[src/rtl/coll_pair_sched.sv]
`default_nettype none
// +--------------------------------------------------------------------------+
// | coll_pair_sched : sweeps all object pairs through an external collision  |
// | detector and accumulates hit statistics. Optional watchdog: define       |
// | COLL_PAIR_SCHED_TIMEOUT_EN.                          Revision 1.0        |
// +--------------------------------------------------------------------------+
module coll_pair_sched #(
  parameter int N_OBJ   = 8,
  parameter int IDX_W   = 3,
  parameter int TIMEOUT = 64
) (
  input  logic                 clock,
  input  logic                 resetn,
  input  logic                 wr_en,
  input  logic [IDX_W-1:0]     wr_addr,
  input  logic [31:0]          wr_x,
  input  logic [31:0]          wr_y,
  input  logic [31:0]          wr_vx,
  input  logic [31:0]          wr_vy,
  input  logic [31:0]          r2_in,
  input  logic                 start,
  output logic [31:0]          det_x1,
  output logic [31:0]          det_y1,
  output logic [31:0]          det_x2,
  output logic [31:0]          det_y2,
  output logic [31:0]          det_vx1,
  output logic [31:0]          det_vy1,
  output logic [31:0]          det_vx2,
  output logic [31:0]          det_vy2,
  output logic [31:0]          det_r2,
  output logic                 det_in_rdy,
  input  logic                 det_trial,
  input  logic                 det_out_rdy,
  output logic                 busy,
  output logic                 done,
  output logic [2*IDX_W-1:0]   coll_cnt,
  output logic [N_OBJ-1:0]     hit_map,
  output logic                 first_valid,
  output logic [IDX_W-1:0]     first_i,
  output logic [IDX_W-1:0]     first_j,
  output logic                 tmo_err
);

  localparam int               CNT_W    = 2 * IDX_W;
  localparam logic [IDX_W-1:0] LAST_IDX = IDX_W'(N_OBJ - 1);

  typedef enum logic [2:0] {
    IDLE   = 3'd0,
    ISSUE  = 3'd1,
    WAIT   = 3'd2,
    RECORD = 3'd3,
    DONE   = 3'd4
  } state_t;

  state_t             state_q, state_d;
  logic [IDX_W-1:0]   i_q, i_d, j_q, j_d;
  logic [31:0]        r2_q, r2_d;
  logic               trial_q, trial_d;

  logic [31:0]        tbl_x_q [N_OBJ];
  logic [31:0]        tbl_x_d [N_OBJ];
  logic [31:0]        tbl_y_q [N_OBJ];
  logic [31:0]        tbl_y_d [N_OBJ];
  logic [31:0]        tbl_vx_q[N_OBJ];
  logic [31:0]        tbl_vx_d[N_OBJ];
  logic [31:0]        tbl_vy_q[N_OBJ];
  logic [31:0]        tbl_vy_d[N_OBJ];

  logic [31:0]        det_x1_q, det_x1_d, det_y1_q, det_y1_d;
  logic [31:0]        det_x2_q, det_x2_d, det_y2_q, det_y2_d;
  logic [31:0]        det_vx1_q, det_vx1_d, det_vy1_q, det_vy1_d;
  logic [31:0]        det_vx2_q, det_vx2_d, det_vy2_q, det_vy2_d;
  logic [31:0]        det_r2_q, det_r2_d;
  logic               det_in_rdy_q, det_in_rdy_d;

  logic [CNT_W-1:0]   coll_cnt_q, coll_cnt_d;
  logic [N_OBJ-1:0]   hit_map_q, hit_map_d;
  logic               first_valid_q, first_valid_d;
  logic [IDX_W-1:0]   first_i_q, first_i_d, first_j_q, first_j_d;

`ifdef COLL_PAIR_SCHED_TIMEOUT_EN
  localparam int      TMO_W = $clog2(TIMEOUT + 1);
  logic [TMO_W-1:0]   wait_cnt_q, wait_cnt_d;
  logic               tmo_err_q, tmo_err_d;
`endif

  always_comb begin
    state_d       = state_q;
    i_d           = i_q;
    j_d           = j_q;
    r2_d          = r2_q;
    trial_d       = trial_q;
    tbl_x_d       = tbl_x_q;
    tbl_y_d       = tbl_y_q;
    tbl_vx_d      = tbl_vx_q;
    tbl_vy_d      = tbl_vy_q;
    det_x1_d      = det_x1_q;
    det_y1_d      = det_y1_q;
    det_x2_d      = det_x2_q;
    det_y2_d      = det_y2_q;
    det_vx1_d     = det_vx1_q;
    det_vy1_d     = det_vy1_q;
    det_vx2_d     = det_vx2_q;
    det_vy2_d     = det_vy2_q;
    det_r2_d      = det_r2_q;
    det_in_rdy_d  = det_in_rdy_q;
    coll_cnt_d    = coll_cnt_q;
    hit_map_d     = hit_map_q;
    first_valid_d = first_valid_q;
    first_i_d     = first_i_q;
    first_j_d     = first_j_q;
`ifdef COLL_PAIR_SCHED_TIMEOUT_EN
    wait_cnt_d    = wait_cnt_q;
    tmo_err_d     = tmo_err_q;
`endif

    // Table is writable only between sweeps; out-of-range indices are dropped.
    if (wr_en && (state_q == IDLE) && (int'(wr_addr) < N_OBJ)) begin
      tbl_x_d[wr_addr]  = wr_x;
      tbl_y_d[wr_addr]  = wr_y;
      tbl_vx_d[wr_addr] = wr_vx;
      tbl_vy_d[wr_addr] = wr_vy;
    end

    case (state_q)
      IDLE: begin
        if (start) begin
          r2_d          = r2_in;
          i_d           = '0;
          j_d           = IDX_W'(1);
          coll_cnt_d    = '0;
          hit_map_d     = '0;
          first_valid_d = 1'b0;
          first_i_d     = '0;
          first_j_d     = '0;
`ifdef COLL_PAIR_SCHED_TIMEOUT_EN
          tmo_err_d     = 1'b0;
`endif
          state_d       = ISSUE;
        end
      end

      ISSUE: begin
        det_x1_d     = tbl_x_q[i_q];
        det_y1_d     = tbl_y_q[i_q];
        det_vx1_d    = tbl_vx_q[i_q];
        det_vy1_d    = tbl_vy_q[i_q];
        det_x2_d     = tbl_x_q[j_q];
        det_y2_d     = tbl_y_q[j_q];
        det_vx2_d    = tbl_vx_q[j_q];
        det_vy2_d    = tbl_vy_q[j_q];
        det_r2_d     = r2_q;
        det_in_rdy_d = 1'b1;
`ifdef COLL_PAIR_SCHED_TIMEOUT_EN
        wait_cnt_d   = '0;
`endif
        state_d      = WAIT;
      end

      WAIT: begin
        if (det_out_rdy) begin
          trial_d      = det_trial;
          det_in_rdy_d = 1'b0;
          state_d      = RECORD;
        end
`ifdef COLL_PAIR_SCHED_TIMEOUT_EN
        else if (wait_cnt_q == TMO_W'(TIMEOUT - 1)) begin
          // A silent detector counts as "no collision" for this pair.
          trial_d      = 1'b0;
          tmo_err_d    = 1'b1;
          det_in_rdy_d = 1'b0;
          state_d      = RECORD;
        end else begin
          wait_cnt_d   = wait_cnt_q + TMO_W'(1);
        end
`endif
      end

      RECORD: begin
        if (trial_q) begin
          if (coll_cnt_q != {CNT_W{1'b1}}) begin
            coll_cnt_d = coll_cnt_q + CNT_W'(1);
          end
          hit_map_d[i_q] = 1'b1;
          hit_map_d[j_q] = 1'b1;
          if (!first_valid_q) begin
            first_valid_d = 1'b1;
            first_i_d     = i_q;
            first_j_d     = j_q;
          end
        end
        if (j_q != LAST_IDX) begin
          j_d     = j_q + IDX_W'(1);
          state_d = ISSUE;
        end else if (i_q == LAST_IDX - IDX_W'(1)) begin
          state_d = DONE;
        end else begin
          i_d     = i_q + IDX_W'(1);
          j_d     = i_q + IDX_W'(2);
          state_d = ISSUE;
        end
      end

      DONE: begin
        state_d = IDLE;
      end

      default: begin
        state_d = IDLE;
      end
    endcase
  end

  always_ff @(posedge clock or negedge resetn) begin
    if (!resetn) begin
      state_q       <= IDLE;
      i_q           <= '0;
      j_q           <= '0;
      r2_q          <= '0;
      trial_q       <= 1'b0;
      for (int k = 0; k < N_OBJ; k++) begin
        tbl_x_q[k]  <= '0;
        tbl_y_q[k]  <= '0;
        tbl_vx_q[k] <= '0;
        tbl_vy_q[k] <= '0;
      end
      det_x1_q      <= '0;
      det_y1_q      <= '0;
      det_x2_q      <= '0;
      det_y2_q      <= '0;
      det_vx1_q     <= '0;
      det_vy1_q     <= '0;
      det_vx2_q     <= '0;
      det_vy2_q     <= '0;
      det_r2_q      <= '0;
      det_in_rdy_q  <= 1'b0;
      coll_cnt_q    <= '0;
      hit_map_q     <= '0;
      first_valid_q <= 1'b0;
      first_i_q     <= '0;
      first_j_q     <= '0;
    end else begin
      state_q       <= state_d;
      i_q           <= i_d;
      j_q           <= j_d;
      r2_q          <= r2_d;
      trial_q       <= trial_d;
      tbl_x_q       <= tbl_x_d;
      tbl_y_q       <= tbl_y_d;
      tbl_vx_q      <= tbl_vx_d;
      tbl_vy_q      <= tbl_vy_d;
      det_x1_q      <= det_x1_d;
      det_y1_q      <= det_y1_d;
      det_x2_q      <= det_x2_d;
      det_y2_q      <= det_y2_d;
      det_vx1_q     <= det_vx1_d;
      det_vy1_q     <= det_vy1_d;
      det_vx2_q     <= det_vx2_d;
      det_vy2_q     <= det_vy2_d;
      det_r2_q      <= det_r2_d;
      det_in_rdy_q  <= det_in_rdy_d;
      coll_cnt_q    <= coll_cnt_d;
      hit_map_q     <= hit_map_d;
      first_valid_q <= first_valid_d;
      first_i_q     <= first_i_d;
      first_j_q     <= first_j_d;
    end
  end

`ifdef COLL_PAIR_SCHED_TIMEOUT_EN
  always_ff @(posedge clock or negedge resetn) begin
    if (!resetn) begin
      wait_cnt_q <= '0;
      tmo_err_q  <= 1'b0;
    end else begin
      wait_cnt_q <= wait_cnt_d;
      tmo_err_q  <= tmo_err_d;
    end
  end
  assign tmo_err = tmo_err_q;
`else
  assign tmo_err = 1'b0;
`endif

  assign det_x1      = det_x1_q;
  assign det_y1      = det_y1_q;
  assign det_x2      = det_x2_q;
  assign det_y2      = det_y2_q;
  assign det_vx1     = det_vx1_q;
  assign det_vy1     = det_vy1_q;
  assign det_vx2     = det_vx2_q;
  assign det_vy2     = det_vy2_q;
  assign det_r2      = det_r2_q;
  assign det_in_rdy  = det_in_rdy_q;
  assign busy        = (state_q != IDLE);
  assign done        = (state_q == DONE);
  assign coll_cnt    = coll_cnt_q;
  assign hit_map     = hit_map_q;
  assign first_valid = first_valid_q;
  assign first_i     = first_i_q;
  assign first_j     = first_j_q;

endmodule

`default_nettype wire
[config.mk]
export PLATFORM = asap7
export DESIGN_NAME = coll_pair_sched
export DESIGN_NICKNAME = d
export VERILOG_FILES = /design/src/rtl/coll_pair_sched.sv
export SDC_FILE = /design/constraint.sdc
export NUM_CORES = 2
export LEC_CHECK = 0
export ABC_AREA = 1
export BUFFER_PORTS_ARGS = -buffer_cell BUFx2_ASAP7_75t_R
export CORE_MARGIN = 1
export CORE_UTILIZATION = 40
export CORNER = TC
export DETAILED_ROUTE_END_ITERATION = 10
export PLACE_DENSITY = 0.69
export SLEW_MARGIN = 20
export SYNTH_ARGS = -nofsm -noshare
export SYNTH_HDL_FRONTEND = slang
export SYNTH_SLANG_ARGS = --single-unit
[constraint.sdc]
# times in ps, capacitances in fF
create_clock -name clock -period 340 [get_ports clock]
set_input_delay 68 -clock clock [delete_from_list [all_inputs] [get_ports clock]]
set_output_delay 68 -clock clock [all_outputs]
set_load 0.5 [all_outputs]
Word-level counts from Yosys, hierarchy flattened
Cells that the tools add are included.
Word-level totals
  register bits after elaboration: 1376
  bits in latches: 0
  RAM bits: 0
  ROM bits: 0
  input port bits: 169
  output and inout bits: 313
  word-level logic and storage cells: 165
  memories: 0
Cells by class
  add/subtract/negate cells: 4
  multipliers: 0
  divide/modulo/power cells: 0
  order comparisons: 8
  eq/ne operators: 15
  shifts and indexed selects: 0
  mux-type cells: 64
  bitwise operators: 5
  reduce and logical (&&, ||, !) cells: 17
Operators by type and width (count)
  $bwmux 256: 4
  $bmux 32 s3: 8
  $mux 32: 17
  $demux 32 s3: 1
  $mux 3: 13
  $pmux 3 s2: 4
  $mux 6: 3
  $mux 8: 2
  $or 8x8->8: 2
  $pmux 8 s2: 1
  $ne 2x2->1 const B: 7
  $ge 4x4->1 const B: 3
  $not 3->4: 3
  $pmux 3 s4: 1
  $pmux 6 s2: 1
  $reduce_and 4->1: 3
  $lt 3x4->1 const B: 2
  $reduce_and 2->1: 4
  $add 3x1->3 const B: 2
  $add 6x1->6 const B: 1
  $demux 1 s3: 2
  $eq 3x2->1 const B: 2
  $eq 3x3->1 const B: 2
  $ge 3x1->1 const B: 2
  12 further kinds: 23

Depth between registers and ports, before layout
  depth in word-level cells: 8
  gate-level depth with buffers: 9

Least setup slack after synthesis
No wires, ideal clock.
  path type: register to register
  from: reg state_q[2]
  to: reg det_x2_q[6], in the netlist det_x2[6]
  arrival: 258.6 ps
  path slack: 59.0 ps
  stages on the path, launching flop included: 10
  buffers on the path: 2
  path through: DFFASRHQNx1 -> INVx2 -> NOR2x2 -> NAND2x2 -> INVx2 -> BUFx3 -> BUFx3 -> OAI21x1 -> NOR2x1 -> AOI21x1
Between the ends
  cells in the longest elaborated chain, start to end: 1
Ends and longest elaborated chain
  start, declared: RTL line 55  | state_t state_q, state_d;
  start signal, assigned: RTL line 243  | state_q <= state_d;
  $eq 3x1->1: RTL line 125  | case (state_q)
  end signal, assigned: RTL line 254  | det_x2_q <= det_x2_d;
  end, declared: RTL line 70  | logic [31:0] det_x2_q, det_x2_d, det_y2_q, det_y2_d;
Every way passes these cells.
A chain may end at the register's enable or synchronous reset.

Final worst setup path
  from: reg state_q[0]
  to: reg tbl_vx_q[52] (netlist name)
Between the ends
  cells in the longest elaborated chain, start to end: 2
Ends and longest elaborated chain
  $logic_not 3->1: RTL line 118  | if (wr_en && (state_q == IDLE) && (int'(wr_addr) < N_OBJ)) begin
  $logic_and 1x1->1: RTL line 118
  end signal, assigned: RTL line 250  | tbl_vx_q <= tbl_vx_d;
  end, declared: RTL line 64  | logic [31:0] tbl_vx_q[N_OBJ];
Every way passes these cells.

==> reports/results.txt <==
status = complete, but fails checks
failing checks = setup timing
hold worst-path end = tbl_x_q[230]
Hold Path Class = in2reg
crit end category = flip-flop
startpoint types = flip-flop
clock buffer depth = 4
Max IR drop VDD = 9.48 mV
Syn-to-layout area delta = 15.9%
first-pass GRT wire length = 61100 µm
final setup vio count = 70
worst r2r dst = tbl_vx_q[52]
diodes inserted = 0
IO Pins = 482
Yosys reg bits = 1376
max-cap viol count = 0
crit path kind = reg2reg
clock latency on the worst-skew pair = 126 ps
Hold Violations, Final = 0
DRC = 0
share of cells above drive strength 1 = 22.5%
final cycle utilization of the critical path = 105%
I/O Buffers = 480
Mapped Area = 0.00146 mm²
Sink Count = 1376
via count = 107000
Final Core Density = 46.5%
DRT antenna net count = 0
Distinct cells, synth = 33
crit-path max FO = 7
Reg2Reg Launch Point = state_q[0]
Leak = 1200 nW
root buffer cell = BUFx16f
Reg2Reg Setup Slack = -17 ps
Cell Pwr Density = 19200 mW/mm²
clk slew on worst S/H paths = 18 ps
syn_area_per_cell = 0.142 µm²
1st-iter DRT viols = 1918
Critical Path RT = 450 ps
post-synthesis instance total = 10300
M4 Routed Length = 5840 µm
Slew Viols, Final = 0
hold_ws = 24.2 ps
M3 WL = 22100 µm
Hold Crit Start = wr_x[6]
grt ovf = 0
Seq/Total Area, Yosys = 35.7%
clock skew = 14.2 ps
Routed M2 length = 14800 µm
R2R cell count = 11
Hold Path Depth = 5
critical path arrival = 466 ps
final RePlAce weighted congestion = 0.582
die height = 62.4 µm
CTS tree = built
synth warn = 1
1st-pass router iterations = 5
final WL = 43700 µm
WL/cell = 3.28 µm
die area = 0.00390 mm²
starting density of the core = 40.2%
Slew @ Worst Pin = 211 ps
RSZ-0062 raised after global routing = true
fmax = 2.80 GHz
Final Critical Period = 357 ps
relative slew slack = 33.9%
Num CTS Buffers = 90
Core Footprint = 0.00364 mm²
nets = 12800
vias per cell = 8.06
GRT Total Usage = 12.8%
Rows = 223
setup slack after layout = -16.6 ps
pin count of the biggest net entering global routing = 100
CTS H-tree lvls = 3
HPWL after DPL = 29100 µm
Die Span X = 62.4 µm
vias in the first global route = 91800
## worst max-delay path by stage
stage | startpoint | end | slack (ps) | cells after the start
floorplan | state_q[2] | det_x2[6] | 59 | 9
detailed placement | j_q[0] | det_vy2[24] | -25 | 7
CTS | state_q[0] | done | -29 | 4
global placement | j_q[0] | det_vx2[1] | -16 | 7
finish | state_q[0] | tbl_vx_q[52] | -17 | 11
global route | state_q[0] | tbl_vx_q[52] | -26 | 11
## Yosys cell counts
cell         instances  area (µm²)
DFFASRHQNx1       1376         522
XNOR2x2              1       0.160
NOR3x1             121        19.4
TIEHIx1              1      0.0437
AO21x1             389        34.0
NAND3x1           1323         212
AND3x1               3       0.262
AOI21x1            423        49.3
INVx3                3       0.219
AND2x2             432        37.8
NAND2x1           1179         103
OAI22x1            103        15.0
BUFx12f            107        28.1
AND3x2               1       0.102
OR3x1                1      0.0875
INVx1             1350        59.0
OA21x2               8       0.816
AND4x1               2       0.204
INVx2                6       0.350
BUFx4f               7       0.816
OAI21x1           1734         202
AOI211x1           115        20.1
NOR2x1             374        32.7
NOR2x2               4       0.583
OR4x1                2       0.204
AOI22x1              2       0.292
BUFx4               12        1.22
TIELOx1              1      0.0437
AO22x1               2       0.262
BUFx2              671        48.9
BUFx3              176        15.4
BUFx6f               7        1.02
NAND2x2            371        54.1
## layout by cell type, fill, tap and decap left out, types with 388 or more instances in the layout
cell type / instances
AND2x2: 432
AO21x1: 389
AOI21x1: 423
BUFx2: 922
BUFx3: 388
DFFASRHQNx1: 1376
INVx1: 1342
NAND2x1: 1172
NAND3x1: 1281
OAI21x1: 1734
TIEHIx1: 1376
## timing repair
| action | 4_1_cts | 5_1_grt |
|---|---|---|
| setup endpoints to repair | 95 | 705 |
| pin swaps | 2 | 45 |
| resized for setup | 9 | 311 |
| setup buffers | 15 | 98 |
| hold buffers | 440 | 0 |
| cloned | 0 | 52 |
| hold endpoints to repair | 1305 | 0 |
## per-layer routing
layer | global-route usage [%] | part of all wire [%]
M7 | 0 | 0
M6 | 0 | 0.014
M3 | 26.9 | 50
M4 | 3.02 | 13
M2 | 30.6 | 34
M5 | 1.87 | 2.4
## critical path, cell delays in order (launching register included)
cell and delay [ps]:
DFFASRHQNx1 61, BUFx3 24, NAND2x2 12, BUFx6f 19, OR4x2 53, BUFx6f 24, BUFx12f 17, BUFx12f 36
BUFx12f 21, BUFx12f 18, OAI21x1 14, NAND2x1 14
## state kept, by name (all words and copies together) (netlist names), 6 cells and up
signal	count
det_x2	32
det_vx1	32
det_y2	32
r2_q	32
hit_map	8
tbl_vx_q	256
det_vy1	32
coll_cnt	6
det_vy2	32
tbl_vy_q	256
det_y1	32
tbl_y_q	256
det_r2	32
det_x1	32
tbl_x_q	256
det_vx2	32
## cells by family (layout without fill, tap and decap cells)
logic type             after synthesis  count (layout)  synth area share, %
buffers and inverters             2339            3317                 10.6
AND/OR/NAND/NOR                   3813            3813                 31.6
XOR/XNOR                             1               1               0.0110
other                                2            1377              0.00599
AO/OA/AOI/OAI                     2776            2776                 22.1
flip-flops                        1376            1376                 35.7
## where the power goes
| group | switching [W] | total [W] | internal (W) |
|---|---|---|---|
| clock | 0.00196 | 0.00497 | 0.00301 |
| sequential | 0.00169 | 0.00935 | 0.00765 |
| combinational | 0.0113 | 0.0182 | 0.00691 |
| total | 0.0150 | 0.0325 | 0.0176 |
## layout make-up
type	instances	area, µm²
Sequential cell	1376	522
Timing Repair Buffer	1798	191
Tap cell	671	19.6
Multi-Input combinational cell	6590	789
Fill cell	17500	1940
Clock inverter	30	3.53
Tie cell	1377	60.2
Timing Repair inverter	1	0.0875
Inverter	1359	60.4
Clock buffer	129	45.2
## through the flow
step | cells | setup TNS (ps) | worst slack (ps) | cell area, µm² | power [W]
6_report | 13300 | -528 | -16.6 | 1690 | 0.0325
3_3_place_gp | 12600 | -323 | -16.2 | 1570 | 0.0267
5_1_grt | 13300 | -1806 | -26.1 | 1690 | 0.0336
4_1_cts | 13200 | -55.8 | -29.3 | 1650 | 0.0319
3_5_place_dp | 12600 | -882 | -24.7 | 1570 | 0.0268
2_1_floorplan | 11700 | 0 | 59.0 | 1520 | 0.0232
(Power assumes the default switching activity.)
